--- src/rtl/cmerge_sync_if.sv ---
// Handshake bundle for the controlled merge: control token, two input channels, one output channel.
// slave = the merge itself, master = the surrounding environment.
interface cmerge_sync_if #(
  parameter int N = 1
);
  logic         ctl_a;
  logic         ctl_b;
  logic         actl_i;
  logic         r_i;
  logic         a_i;
  logic [N-1:0] d_i;
  logic         r1_i;
  logic         a1_i;
  logic [N-1:0] d1_i;
  logic         r_o;
  logic         a_o;
  logic [N-1:0] d_o;

  modport slave (
    input  ctl_a, ctl_b, r_i, d_i, r1_i, d1_i, a_o,
    output actl_i, a_i, a1_i, r_o, d_o
  );

  modport master (
    output ctl_a, ctl_b, r_i, d_i, r1_i, d1_i, a_o,
    input  actl_i, a_i, a1_i, r_o, d_o
  );
endinterface

--- src/rtl/cmerge_sync.sv ---
// Clocked controlled merge: a one-hot ctl token picks channel 0 or 1 and forwards it to the output.
// Latency: selected request -> r_o is 1 clk + SYNC; a_o -> ack is 1 clk + SYNC; 4-phase, r_o held until a_o.
module cmerge_sync #(
  parameter int N    = 1,
  parameter int SYNC = 2
) (
  input  logic          clk,
  input  logic          rst,
  cmerge_sync_if.slave  bus
);

  typedef enum logic [2:0] {
    IDLE,
    WAIT_R,
    REQ,
    ACKD,
    REL
  } state_t;

  // Bit order: {a_o, r1_i, r_i, ctl_b, ctl_a}; data is bundled and not synchronised.
  logic [4:0] async_v;
  logic [4:0] sync_v;

  assign async_v = {bus.a_o, bus.r1_i, bus.r_i, bus.ctl_b, bus.ctl_a};

  generate
    if (SYNC == 0) begin : g_nosync
      assign sync_v = async_v;
    end else begin : g_sync
      logic [4:0] stg [SYNC];

      always_ff @(posedge clk or negedge rst) begin
        if (!rst) begin
          for (int k = 0; k < SYNC; k++) stg[k] <= '0;
        end else begin
          stg[0] <= async_v;
          for (int k = 1; k < SYNC; k++) stg[k] <= stg[k-1];
        end
      end

      assign sync_v = stg[SYNC-1];
    end
  endgenerate

  logic ctl_a_s, ctl_b_s, r0_s, r1_s, a_o_s;
  assign {a_o_s, r1_s, r0_s, ctl_b_s, ctl_a_s} = sync_v;

  state_t       state_q, state_d;
  logic         sel_q, sel_d;
  logic         r_o_q, r_o_d;
  logic         a0_q, a0_d;
  logic         a1_q, a1_d;
  logic         actl_q, actl_d;
  logic [N-1:0] d_o_q, d_o_d;
  logic         sel_r;

  assign sel_r = sel_q ? r1_s : r0_s;

  always_comb begin
    state_d = state_q;
    sel_d   = sel_q;
    r_o_d   = r_o_q;
    a0_d    = a0_q;
    a1_d    = a1_q;
    actl_d  = actl_q;
    d_o_d   = d_o_q;
    case (state_q)
      IDLE: begin
        // ctl_a has priority when both token lines are high
        if (ctl_a_s) begin
          sel_d   = 1'b0;
          state_d = WAIT_R;
        end else if (ctl_b_s) begin
          sel_d   = 1'b1;
          state_d = WAIT_R;
        end
      end
      WAIT_R: begin
        if (sel_r) begin
          d_o_d   = sel_q ? bus.d1_i : bus.d_i;
          r_o_d   = 1'b1;
          state_d = REQ;
        end
      end
      REQ: begin
        if (a_o_s) begin
          a0_d    = ~sel_q;
          a1_d    = sel_q;
          actl_d  = 1'b1;
          state_d = ACKD;
        end
      end
      ACKD: begin
        if (!sel_r && !ctl_a_s && !ctl_b_s) begin
          r_o_d   = 1'b0;
          state_d = REL;
        end
      end
      REL: begin
        if (!a_o_s) begin
          a0_d    = 1'b0;
          a1_d    = 1'b0;
          actl_d  = 1'b0;
          state_d = IDLE;
        end
      end
      default: state_d = IDLE;
    endcase
  end

  always_ff @(posedge clk or negedge rst) begin
    if (!rst) begin
      state_q <= IDLE;
      sel_q   <= 1'b0;
      r_o_q   <= 1'b0;
      a0_q    <= 1'b0;
      a1_q    <= 1'b0;
      actl_q  <= 1'b0;
      d_o_q   <= '0;
    end else begin
      state_q <= state_d;
      sel_q   <= sel_d;
      r_o_q   <= r_o_d;
      a0_q    <= a0_d;
      a1_q    <= a1_d;
      actl_q  <= actl_d;
      d_o_q   <= d_o_d;
    end
  end

  assign bus.r_o    = r_o_q;
  assign bus.a_i    = a0_q;
  assign bus.a1_i   = a1_q;
  assign bus.actl_i = actl_q;
  assign bus.d_o    = d_o_q;

endmodule
--- src/flat_wrapper.sv ---
// flat-port wrapper written by rule: the top's interface ports become plain ports
module cmerge_sync_flat 
#(
  parameter int N    = 1,
  parameter int SYNC = 2
)
  (clk, rst, bus_ctl_a, bus_ctl_b, bus_r_i, bus_d_i, bus_r1_i, bus_d1_i, bus_a_o, bus_actl_i, bus_a_i, bus_a1_i, bus_r_o, bus_d_o);
  cmerge_sync_if #(.N(N)) bus_i ();
  input  logic clk;
  input  logic rst;
  input wire logic [$bits(bus_i.ctl_a)-1:0] bus_ctl_a;
  input wire logic [$bits(bus_i.ctl_b)-1:0] bus_ctl_b;
  input wire logic [$bits(bus_i.r_i)-1:0] bus_r_i;
  input wire logic [$bits(bus_i.d_i)-1:0] bus_d_i;
  input wire logic [$bits(bus_i.r1_i)-1:0] bus_r1_i;
  input wire logic [$bits(bus_i.d1_i)-1:0] bus_d1_i;
  input wire logic [$bits(bus_i.a_o)-1:0] bus_a_o;
  output wire logic [$bits(bus_i.actl_i)-1:0] bus_actl_i;
  output wire logic [$bits(bus_i.a_i)-1:0] bus_a_i;
  output wire logic [$bits(bus_i.a1_i)-1:0] bus_a1_i;
  output wire logic [$bits(bus_i.r_o)-1:0] bus_r_o;
  output wire logic [$bits(bus_i.d_o)-1:0] bus_d_o;
  assign bus_i.ctl_a = bus_ctl_a;
  assign bus_i.ctl_b = bus_ctl_b;
  assign bus_i.r_i = bus_r_i;
  assign bus_i.d_i = bus_d_i;
  assign bus_i.r1_i = bus_r1_i;
  assign bus_i.d1_i = bus_d1_i;
  assign bus_i.a_o = bus_a_o;
  assign bus_actl_i = bus_i.actl_i;
  assign bus_a_i = bus_i.a_i;
  assign bus_a1_i = bus_i.a1_i;
  assign bus_r_o = bus_i.r_o;
  assign bus_d_o = bus_i.d_o;
  cmerge_sync #(.N(N), .SYNC(SYNC)) u_core (.clk(clk), .rst(rst), .bus(bus_i));
endmodule
--- config.mk ---
export PLATFORM = asap7
export DESIGN_NAME = cmerge_sync_flat
export DESIGN_NICKNAME = d
export VERILOG_FILES = /design/src/rtl/cmerge_sync_if.sv /design/src/rtl/cmerge_sync.sv /design/src/flat_wrapper.sv
export SDC_FILE = /design/constraint.sdc
export NUM_CORES = 1
export LEC_CHECK = 0
export ABC_AREA = 1
export BUFFER_PORTS_ARGS = -buffer_cell BUFx2_ASAP7_75t_R
export CAP_MARGIN = 20
export CORE_MARGIN = 3
export CORE_UTILIZATION = 56
export CORNER = BC
export CTS_CLUSTER_SIZE = 12
export DETAILED_ROUTE_END_ITERATION = 8
export PLACE_DENSITY = 0.8
export SETUP_SLACK_MARGIN = 15.0
export SYNTH_ARGS = -nofsm -noshare
export SYNTH_HDL_FRONTEND = slang
export SYNTH_SLANG_ARGS = --single-unit
--- constraint.sdc ---
# times in ps, capacitances in fF
create_clock -name clk -period 162 [get_ports clk]
set_input_delay 8.1 -clock clk [delete_from_list [all_inputs] [get_ports clk]]
set_output_delay 8.1 -clock clk [all_outputs]
set_load 3 [all_outputs]
==> results of run 1 <==
power by group through the flow:
stage / combinational, mW / clock, mW / sequential [mW]
5_1_grt: 0.535 / 0.128 / 0.250
3_5_place_dp: 0.463 / 0 / 0.263
3_3_place_gp: 0.458 / 0 / 0.262
6_report: 0.510 / 0.122 / 0.248
2_1_floorplan: 0.388 / 0 / 0.261
4_1_cts: 0.513 / 0.123 / 0.248
worst reg2reg max path, stage by stage (launching register included):
cell and delay (ps):
DFFASRHQNx1 45, BUFx6f 18, NAND2x1 15, OAI21x1 19
NAND2x1 10, NAND2x1 14, OAI21x1 12, NAND2x2 11
synthesized netlist by cell type, drive strengths merged:
master | count | area (um2)
INV | 20 | 1.04
DFFASRHQN | 19 | 7.20
NAND2 | 16 | 1.69
OAI21 | 8 | 0.933
NOR2 | 6 | 0.700
AND3 | 3 | 0.262
AO21 | 3 | 0.262
AOI21 | 3 | 0.350
BUF | 2 | 0.292
NAND3 | 2 | 0.321
OAI22 | 2 | 0.292
AND2 | 1 | 0.0875
AOI22 | 1 | 0.146
NOR3 | 1 | 0.160
OR2 | 1 | 0.0875
OR4 | 1 | 0.102
TIEHI | 1 | 0.0437
layout by cell type (no fill, tap or decap), types with 3 or more instances in the layout:
cell	count
INVx1	14
DFFASRHQNx1	19
BUFx6f	3
OAI21x1	8
AOI21x1	3
NOR2x2	3
TIEHIx1	19
INVx3	3
NOR2x1	3
NAND2x1	11
AO21x1	3
NAND2x2	5
BUFx3	5
BUFx2	33
state kept, by name (all words and copies together) (netlist names):
register / flops
u_core.bus.a1_i: 1
u_core.bus.a_i: 1
u_core.bus.actl_i: 1
u_core.bus.d_o: 1
u_core.bus.r_o: 1
u_core.g_sync.stg: 5
u_core.sel_q: 1
u_core.state_q: 3
u_core.sync_v: 5
layer usage:
metal	part of all wire (%)	GRT usage, %	vias up
M1	-	-	371
M2	35	5.24	504
M3	53	5.60	37
M4	10	1.63	7
M5	1.2	0.494	0
M6	0	0	0
M7	0	0	-
per-stage QoR:
| stage | std cells | setup WS [ps] |
|---|---|---|
| CTS | 182 | 6.95 |
| global placement | 157 | 6.88 |
| floorplan | 108 | 10.6 |
| detailed placement | 157 | 5.27 |
| finish | 182 | 7.26 |
| global route | 182 | 0.540 |
logic make-up (layout without fill, tap and decap cells):
family          count (synthesis)  in the layout  synth area share, %
flops                          19             19                 51.6
compound gates                 17             17                 14.2
buf+inv                        22             62                 9.50
other cells                     1             19                0.313
simple gates                   31             31                 24.4
worst max-delay path by stage:
| stage | from | to | slack, ps | cells past startpoint |
|---|---|---|---|---|
| finish | u_core.state_q[1] | u_core.state_q[1] | 7 | 7 |
| global route | u_core.sel_q | u_core.state_q[0] | 0.5 | 8 |
| CTS | u_core.sel_q | u_core.state_q[1] | 7 | 7 |
| detailed placement | u_core.state_q[0] | u_core.state_q[1] | 5 | 5 |
| global placement | u_core.state_q[0] | u_core.state_q[1] | 7 | 6 |
| floorplan | u_core.state_q[0] | u_core.state_q[1] | 11 | 6 |
layout make-up:
type                    instances  area share, %
clock buffers                   4           2.38
inverters                      20           5.53
multi-input cells              48           28.5
flip-flops and latches         19           37.9
well taps                      34           5.22
tie cells                      19           4.37
repair buffers                 38           16.1
timing repair:
action	CTS	global route
pin swaps	6	1
hold buffers	17	0
setup endpoints to repair	8	8
hold endpoints to repair	24	0
setup buffers	4	0
==> flow_metrics.env, run 1 <==
export IMPL_status="finished, violations left"
export IMPL_violations="negative hold slack"
export IMPL_period_minus_slack_ps=155
export IMPL_path_max_fanout=6
export IMPL_critPathTopFamily="simple AND/OR/NAND/NOR gates"
export IMPL_ant_nets=0
export IMPL_core_area_um2=22.8
export IMPL_hpwl_um=187
export IMPL_grt_setup_unrepaired="true"
export IMPL_fin_util_pct=83.3
export IMPL_power_mw=0.880
export IMPL_die_height_um=11.0
export IMPL_antennaDiodeCount=0
export IMPL_finalSetupTns_ps=0
export IMPL_finalSetupViolations=0
export IMPL_worst_pin_slew_ps=60.5
export IMPL_regArea_um2=7.20
export IMPL_fin_crit_sh_pct=95.5
export IMPL_sw_frac_of_total_pct=44.2
export IMPL_die_area_um2=121
export IMPL_final_cell_area_um2=19.0
export IMPL_hold_ws_ps=-0.0194
export IMPL_p_comb_share_pct=58.0
export IMPL_cpPeakStageDelay_ps=45
export IMPL_fin_nets=158
export IMPL_cp_num_buf_inv=1
export IMPL_skew_ps=2.77
export IMPL_wl_m2_um=88
export IMPL_grt_pass1_vias=951
export IMPL_syn_inst=90
export IMPL_drtPass1Iterations=2
export IMPL_syn_avg_cell_area_um2=0.155
export IMPL_p_per_area_nw_per_um2=46300
export IMPL_first_iter_violations=9
export IMPL_p_clk_share_pct=13.9
export IMPL_start_kind="flop"
export IMPL_clock_sinks=19
export IMPL_synth_seq_cells=19
export IMPL_ir_drop_v=0.0181
export IMPL_cp_cell_sequence="BUFx6f > NAND2x1 > OAI21x1 > NAND2x1 > NAND2x1 > OAI21x1 > NAND2x2"
export IMPL_drt_total_wl_um=248
export IMPL_hold_viol=1
export IMPL_clock_latency_ps=34
export IMPL_post_cts_resized=0
export IMPL_yosysWarnings=1
export IMPL_cp_common_cell="NAND2x1"
export IMPL_p_seq_share_pct=28.1
export IMPL_clk_pin_slew_ps=24
export IMPL_slowest_stage="DFFASRHQNx1"
export IMPL_syn_to_final_growth_pct=36.0
export IMPL_numCtsBuffers=3
export IMPL_ys_types=22
export IMPL_ios=14
export IMPL_max_freq_ghz=6.46
export IMPL_initial_utilization_pct=61.3
export IMPL_timing_slew_headroom_pct=81.1
export IMPL_place_area_um2=16.9
export IMPL_port_buffers=13
export IMPL_worst_r2r_cell_count=7
export IMPL_p_int_mw=0.491
export IMPL_r2r_end="u_core.state_q[1]"
export IMPL_grt_use_total_pct=2.68
export IMPL_r2r_setup_slack_ps=7
export IMPL_cts_buffer_depth=2
export IMPL_multi_input_area_um2=5.41
export IMPL_num_rows=17
export IMPL_wl_m4_um=25
export IMPL_overflow=0
export IMPL_layout_drive_gt1_share_pct=39.9
export IMPL_routedWlPerCell_um=1.36
export IMPL_die_w_um=11.0
export IMPL_grt_pass1_wl_um=422
export IMPL_wl_m3_um=131
export IMPL_slew_viol_final=0
export IMPL_end_kind="flop"
export IMPL_cap_violations=0
export IMPL_place_congestion=0.482
export IMPL_clk_root_buffer_cell="BUFx2"
export IMPL_crit_required_ps=185
export IMPL_synth_area_um2=14.0
export IMPL_seq_area_frac_synth_pct=51.6
export IMPL_viasPerCell=5.05
export IMPL_grt_max_degree=20
export IMPL_vias=919
export IMPL_htree_levels=1
export IMPL_nFillCells=99
export IMPL_p_leak_nw=8.98
export IMPL_drc=0
export IMPL_hp_class="in2async"
export IMPL_r2r_start="u_core.state_q[1]"
export IMPL_cts_tree="built"
export IMPL_critical_path_arrival_ps=178
export IMPL_switchingPower_mw=0.389
export IMPL_path_class="reg2reg"
(Power assumes the default switching activity.)
==> run 2, diff against run 1 <==
--- a/config.mk
+++ b/config.mk
@@ -8,8 +8,11 @@
 export ABC_AREA = 1
 export BUFFER_PORTS_ARGS = -buffer_cell BUFx2_ASAP7_75t_R
 export CAP_MARGIN = 20
+export CELL_PAD_IN_SITES_DETAIL_PLACEMENT = 0
+export CELL_PAD_IN_SITES_GLOBAL_PLACEMENT = 1
+export CORE_ASPECT_RATIO = 0.9
 export CORE_MARGIN = 3
-export CORE_UTILIZATION = 56
+export CORE_UTILIZATION = 46
 export CORNER = BC
 export CTS_CLUSTER_SIZE = 12
 export DETAILED_ROUTE_END_ITERATION = 8
==> run 2 against run 1 <==
- the run now ends clean
- global-route usage is 0.23 points lower
- clock-buffer cell count is 1 lower
- combinational power grew 11%
- clock skew decreased by 0.096 ps
- critical path type unchanged
- largest cell class unchanged
- clock power fell by 26%
==> flow_metrics.env, run 2 (synthesis results as in run 1) <==
export IMPL_syn_to_final_growth_pct=40.5
export IMPL_clk_root_buffer_cell="BUFx2"
export IMPL_final_common_cell="BUFx2"
export IMPL_cp_num_buf_inv=3
export IMPL_hp_start="bus_r_i"
export IMPL_critical_path_arrival_ps=175
export IMPL_grt_pass1_vias=915
export IMPL_r2r_start="u_core.sel_q"
export IMPL_critPathTopFamily="flip-flops"
export IMPL_ios=14
export IMPL_cts_buffer_depth=2
export IMPL_cp_cell_sequence="INVx3 > NAND2x2 > NAND2x2 > INVx3 > NOR2x2 > NOR2x2 > BUFx3 > OAI21x1"
export IMPL_path_class="reg2reg"
export IMPL_finalSetupViolations=0
export IMPL_die_height_um=11.2
export IMPL_hpwl_um=191
export IMPL_crit_path_start="u_core.sel_q"
export IMPL_period_minus_slack_ps=153
export IMPL_p_leak_nw=9.42
export IMPL_layout_drive_gt1_share_pct=43.1
export IMPL_num_rows=18
export IMPL_ant_nets=0
export IMPL_multi_input_area_um2=5.63
export IMPL_finalSetupTns_ps=0
export IMPL_hp_class="in2reg"
export IMPL_numCtsBuffers=3
export IMPL_slowest_stage="DFFASRHQNx1"
export IMPL_overflow=0
export IMPL_place_congestion=0.471
export IMPL_htree_levels=1
export IMPL_die_w_um=11.8
export IMPL_timing_slew_headroom_pct=81.4
export IMPL_status="complete, no violations"
export IMPL_regArea_um2=7.20
export IMPL_first_iter_violations=16
export IMPL_die_area_um2=133
export IMPL_grt_pass1_wl_um=406
export IMPL_end_kind="flop"
export IMPL_viasPerCell=4.74
export IMPL_initial_utilization_pct=49.7
export IMPL_hold_viol=0
export IMPL_drtPass1Iterations=2
export IMPL_nFillCells=142
export IMPL_p_per_area_nw_per_um2=46000
export IMPL_vias=896
export IMPL_clock_latency_ps=35
export IMPL_ir_drop_v=0.0273
export IMPL_port_buffers=13
export IMPL_cpPeakStageDelay_ps=56
export IMPL_fin_nets=163
export IMPL_max_freq_ghz=6.53
export IMPL_fin_crit_sh_pct=94.6
export IMPL_fin_util_pct=69.9
export IMPL_final_cell_mix="BUFx2, DFFASRHQNx1, TIEHIx1"
export IMPL_clock_sinks=19
export IMPL_clk_pin_slew_ps=26
export IMPL_antennaDiodeCount=0
export IMPL_path_max_fanout=3
export IMPL_slew_viol_final=0
export IMPL_routedWlPerCell_um=1.28
export IMPL_worst_pin_slew_ps=59.5
export IMPL_grt_setup_unrepaired="true"
export IMPL_start_kind="flop"
export IMPL_cap_violations=0
export IMPL_drc=0
export IMPL_core_area_um2=28.1
export IMPL_drt_total_wl_um=241
export IMPL_skew_ps=2.68
export IMPL_grt_use_total_pct=2.45
export IMPL_cts_tree="built"
export IMPL_crit_required_ps=184
export IMPL_grt_max_degree=20
==> run 2: stage by stage <==
stage          total power, mW  cell area, um2  std cells  setup WS (ps)  hold slack, ps
2_1_floorplan            0.649            14.8        108           10.6           -8.80
3_3_place_gp             0.733            17.0        160           8.44            9.28
5_1_grt                  0.940            19.6        189           3.64            2.92
6_report                 0.904            19.6        189           8.78            4.83
3_5_place_dp             0.737            17.0        160           6.59            9.31
4_1_cts                  0.888            19.4        188           9.14            3.86
==> run 2: repair_timing <==
action                                 in CTS  in global routing
setup endpoints to repair                   7                  8
resized for setup                           2                  3
pin swaps                                   4                  5
cloned                                      0                  0
endpoints found under the hold margin      24                  0
setup buffers                               6                  1
hold buffers                               18                  0
==> run 2: path summary, 6_finish.rpt <==
path | end | slack, ps | cells past startpoint
setup / recovery | u_core.state_q[0] | 9 | 8
hold / removal | u_core.g_sync.stg[7] | 5 | 4
setup reg to reg | u_core.state_q[0] | 9 | 8
hold reg to reg | u_core.sync_v[0] | 30 | 1
max in group asynchronous | u_core.sync_v[4] | 136 | 4
min in group asynchronous | u_core.bus.d_o | 10 | 4
==> run 2: per-layer routing <==
layer	global-route usage [%]	routed length (um)	vias to the layer above
M7	0	0	-
M6	0	0	0
M5	0.834	5	0
M4	1.82	30	7
M3	4.65	115	35
M2	4.76	89	473
M1	-	-	381
==> run 2: power breakdown <==
group          internal [mW]  total (mW)  switching [mW]
clock network         0.0293      0.0898          0.0604
logic                  0.246       0.566           0.320
registers              0.216       0.247          0.0314
total                  0.491       0.904           0.412
==> run 2: cell type report <==
class                      count  share of cell area, %
tie                           19                   4.23
inverter                      20                   5.42
clock buffer                   3                   1.11
timing repair buffer          43                   18.1
tap                           36                   5.35
sequential                    19                   36.7
multi-input combinational     48                   28.7
clock inverter                 1                  0.446
==> run 2: worst min-delay path, delay by kind of cell <==
kind	cells	cell delay [ps]
buf+inv	4	46
==> run 3, diff against run 2 <==
--- a/config.mk
+++ b/config.mk
@@ -8,15 +8,14 @@
 export ABC_AREA = 1
 export BUFFER_PORTS_ARGS = -buffer_cell BUFx2_ASAP7_75t_R
 export CAP_MARGIN = 20
-export CELL_PAD_IN_SITES_DETAIL_PLACEMENT = 0
-export CELL_PAD_IN_SITES_GLOBAL_PLACEMENT = 1
 export CORE_ASPECT_RATIO = 0.9
 export CORE_MARGIN = 3
-export CORE_UTILIZATION = 46
+export CORE_UTILIZATION = 56
 export CORNER = BC
+export CTS_CLUSTER_DIAMETER = 5
 export CTS_CLUSTER_SIZE = 12
 export DETAILED_ROUTE_END_ITERATION = 8
-export PLACE_DENSITY = 0.8
+export PLACE_DENSITY = 0.79
 export SETUP_SLACK_MARGIN = 15.0
 export SYNTH_ARGS = -nofsm -noshare
 export SYNTH_HDL_FRONTEND = slang
==> run 3 against run 2 <==
- global-route usage grew 0.33 points
- utilization is 16 points higher
- clock-buffer cell count rose by 1
- highest routed layer unchanged
- largest cell class unchanged
- final cell count shrank 3.2%
- clock power rose by 37%
- via count grew 5.2%
- fmax shrank 2.2%
- die area is 8.8% lower
- total power is 3.9% higher
==> flow_metrics.env, run 3 (synthesis results as in run 1) <==
export IMPL_ios=14
export IMPL_crit_path_start="u_core.sel_q"
export IMPL_overflow=0
export IMPL_die_w_um=11.3
export IMPL_syn_to_final_growth_pct=39.7
export IMPL_finalSetupTns_ps=0
export IMPL_p_seq_share_pct=26.5
export IMPL_path_class="reg2reg"
export IMPL_port_buffers=13
export IMPL_hold_ws_ps=1.61
export IMPL_cp_cell_sequence="INVx3 > NAND2x2 > NAND2x2 > INVx3 > NOR2x2 > NOR2x2 > BUFx3 > OAI21x1"
export IMPL_clock_latency_ps=34
export IMPL_skew_ps=2.68
export IMPL_clk_pin_slew_ps=25
export IMPL_p_comb_share_pct=60.4
export IMPL_fin_util_pct=86.2
export IMPL_grt_max_degree=20
export IMPL_core_area_um2=22.6
export IMPL_clk_root_buffer_cell="BUFx2"
export IMPL_die_height_um=10.7
export IMPL_crit_required_ps=183
export IMPL_start_kind="flop"
export IMPL_routedWlPerCell_um=1.51
export IMPL_ant_nets=0
export IMPL_multi_input_area_um2=5.66
export IMPL_num_rows=16
export IMPL_timing_slew_headroom_pct=80.5
export IMPL_cap_violations=0
export IMPL_switchingPower_mw=0.419
export IMPL_cts_buffer_depth=2
export IMPL_hp_class="in2async"
export IMPL_nFillCells=84
export IMPL_end_kind="flop"
export IMPL_viasPerCell=5.15
export IMPL_ir_drop_v=0.0177
export IMPL_fin_nets=161
export IMPL_place_congestion=0.514
export IMPL_place_ws_ps=4.85
export IMPL_grt_use_total_pct=2.79
export IMPL_first_iter_violations=10
export IMPL_status="complete, no violations"
export IMPL_path_max_fanout=3
export IMPL_grt_pass1_vias=905
export IMPL_drtPass1Iterations=4
export IMPL_grt_pass1_wl_um=429
export IMPL_final_cell_mix="BUFx2, DFFASRHQNx1, TIEHIx1"
export IMPL_vias=943
export IMPL_p_per_area_nw_per_um2=48100
export IMPL_drc=0
export IMPL_clock_sinks=19
export IMPL_drt_total_wl_um=277
export IMPL_p_int_mw=0.519
export IMPL_sw_frac_of_total_pct=44.7
export IMPL_die_area_um2=121
export IMPL_worst_pin_slew_ps=62.3
export IMPL_grt_setup_unrepaired="true"
export IMPL_p_leak_nw=9.47
export IMPL_p_clk_share_pct=13.1
export IMPL_fin_crit_sh_pct=96.7
export IMPL_hold_viol=0
export IMPL_antennaDiodeCount=0
export IMPL_numCtsBuffers=3
export IMPL_initial_utilization_pct=61.7
export IMPL_cts_tree="built"
export IMPL_r2r_start="u_core.sel_q"
export IMPL_htree_levels=1
export IMPL_final_common_cell="BUFx2"
export IMPL_regArea_um2=7.20
export IMPL_layout_drive_gt1_share_pct=43.0
export IMPL_hpwl_um=185
export IMPL_cp_num_buf_inv=3
export IMPL_worst_slack_ps=5.29
export IMPL_finalSetupViolations=0
export IMPL_max_freq_ghz=6.38
export IMPL_cpPeakStageDelay_ps=56
export IMPL_slowest_stage="DFFASRHQNx1"
export IMPL_critPathTopFamily="flip-flops"
export IMPL_cp_num_cells=8
export IMPL_period_minus_slack_ps=157
export IMPL_critical_path_arrival_ps=178
export IMPL_slew_viol_final=0
export IMPL_worst_r2r_cell_count=8
run 3: cell types whose count changed in the layout (fill, tap and decap cells not counted):
cell / delta
INVx2: +1
AND3x4: -1
NAND3x1: -1
INVx4: -1
BUFx3: -1
BUFx2: -1
INVx3: -1
BUFx12: +1
AND3x2: +1
NAND3x2: +1
run 3: metal layers:
layer	GRT usage (%)	routed length [um]	vias to the layer above
M7	0	0	-
M6	0	0	0
M5	1.09	9	0
M4	1.57	29	6
M3	5.24	136	38
M2	5.72	101	523
M1	-	-	376
run 3: metrics by stage:
stage | cells | power (mW) | instance area, um2
3_3_place_gp | 155 | 0.720 | 16.8
4_1_cts | 182 | 0.906 | 19.2
3_5_place_dp | 155 | 0.727 | 16.8
6_report | 183 | 0.939 | 19.5
2_1_floorplan | 108 | 0.649 | 14.8
5_1_grt | 183 | 0.970 | 19.5
run 3: final timing paths:
path	end	slack, ps
max	u_core.state_q[0]	5
min	u_core.sync_v[2]	2
max reg2reg	u_core.state_q[0]	5
min reg2reg	u_core.sync_v[3]	31
max in group asynchronous	u_core.state_q[2]	145
min in group clk	u_core.g_sync.stg[7]	6
run 3: repair_timing:
action / in CTS / in global routing
setup buffers: 6 / 1
setup endpoints to repair: 8 / 8
hold endpoints to repair: 24 / 0
hold buffers: 17 / 0
pin swaps: 5 / 7
gates resized for setup: 2 / 3
run 3: power by group through the flow:
stage	logic, mW	registers [mW]	clock network [mW]
finish	0.567	0.249	0.123
global route	0.588	0.251	0.130
CTS	0.535	0.248	0.123
detailed placement	0.463	0.263	0
global placement	0.459	0.262	0
floorplan	0.388	0.261	0
run 3: area by class of cell:
type / count / share of cell area, %
tie cells: 19 / 4.26
multi-input cells: 48 / 29.0
repair buffers: 41 / 17.3
well taps: 32 / 4.78
flip-flops and latches: 19 / 36.9
clock buffers: 4 / 2.32
inverters: 20 / 5.38
run 3: worst register-to-register path: stages (launching register included):
cell and delay, ps:
DFFASRHQNx1 56, INVx3 12, NAND2x2 9, NAND2x2 14
INVx3 10, NOR2x2 9, NOR2x2 12, BUFx3 15
OAI21x1 6
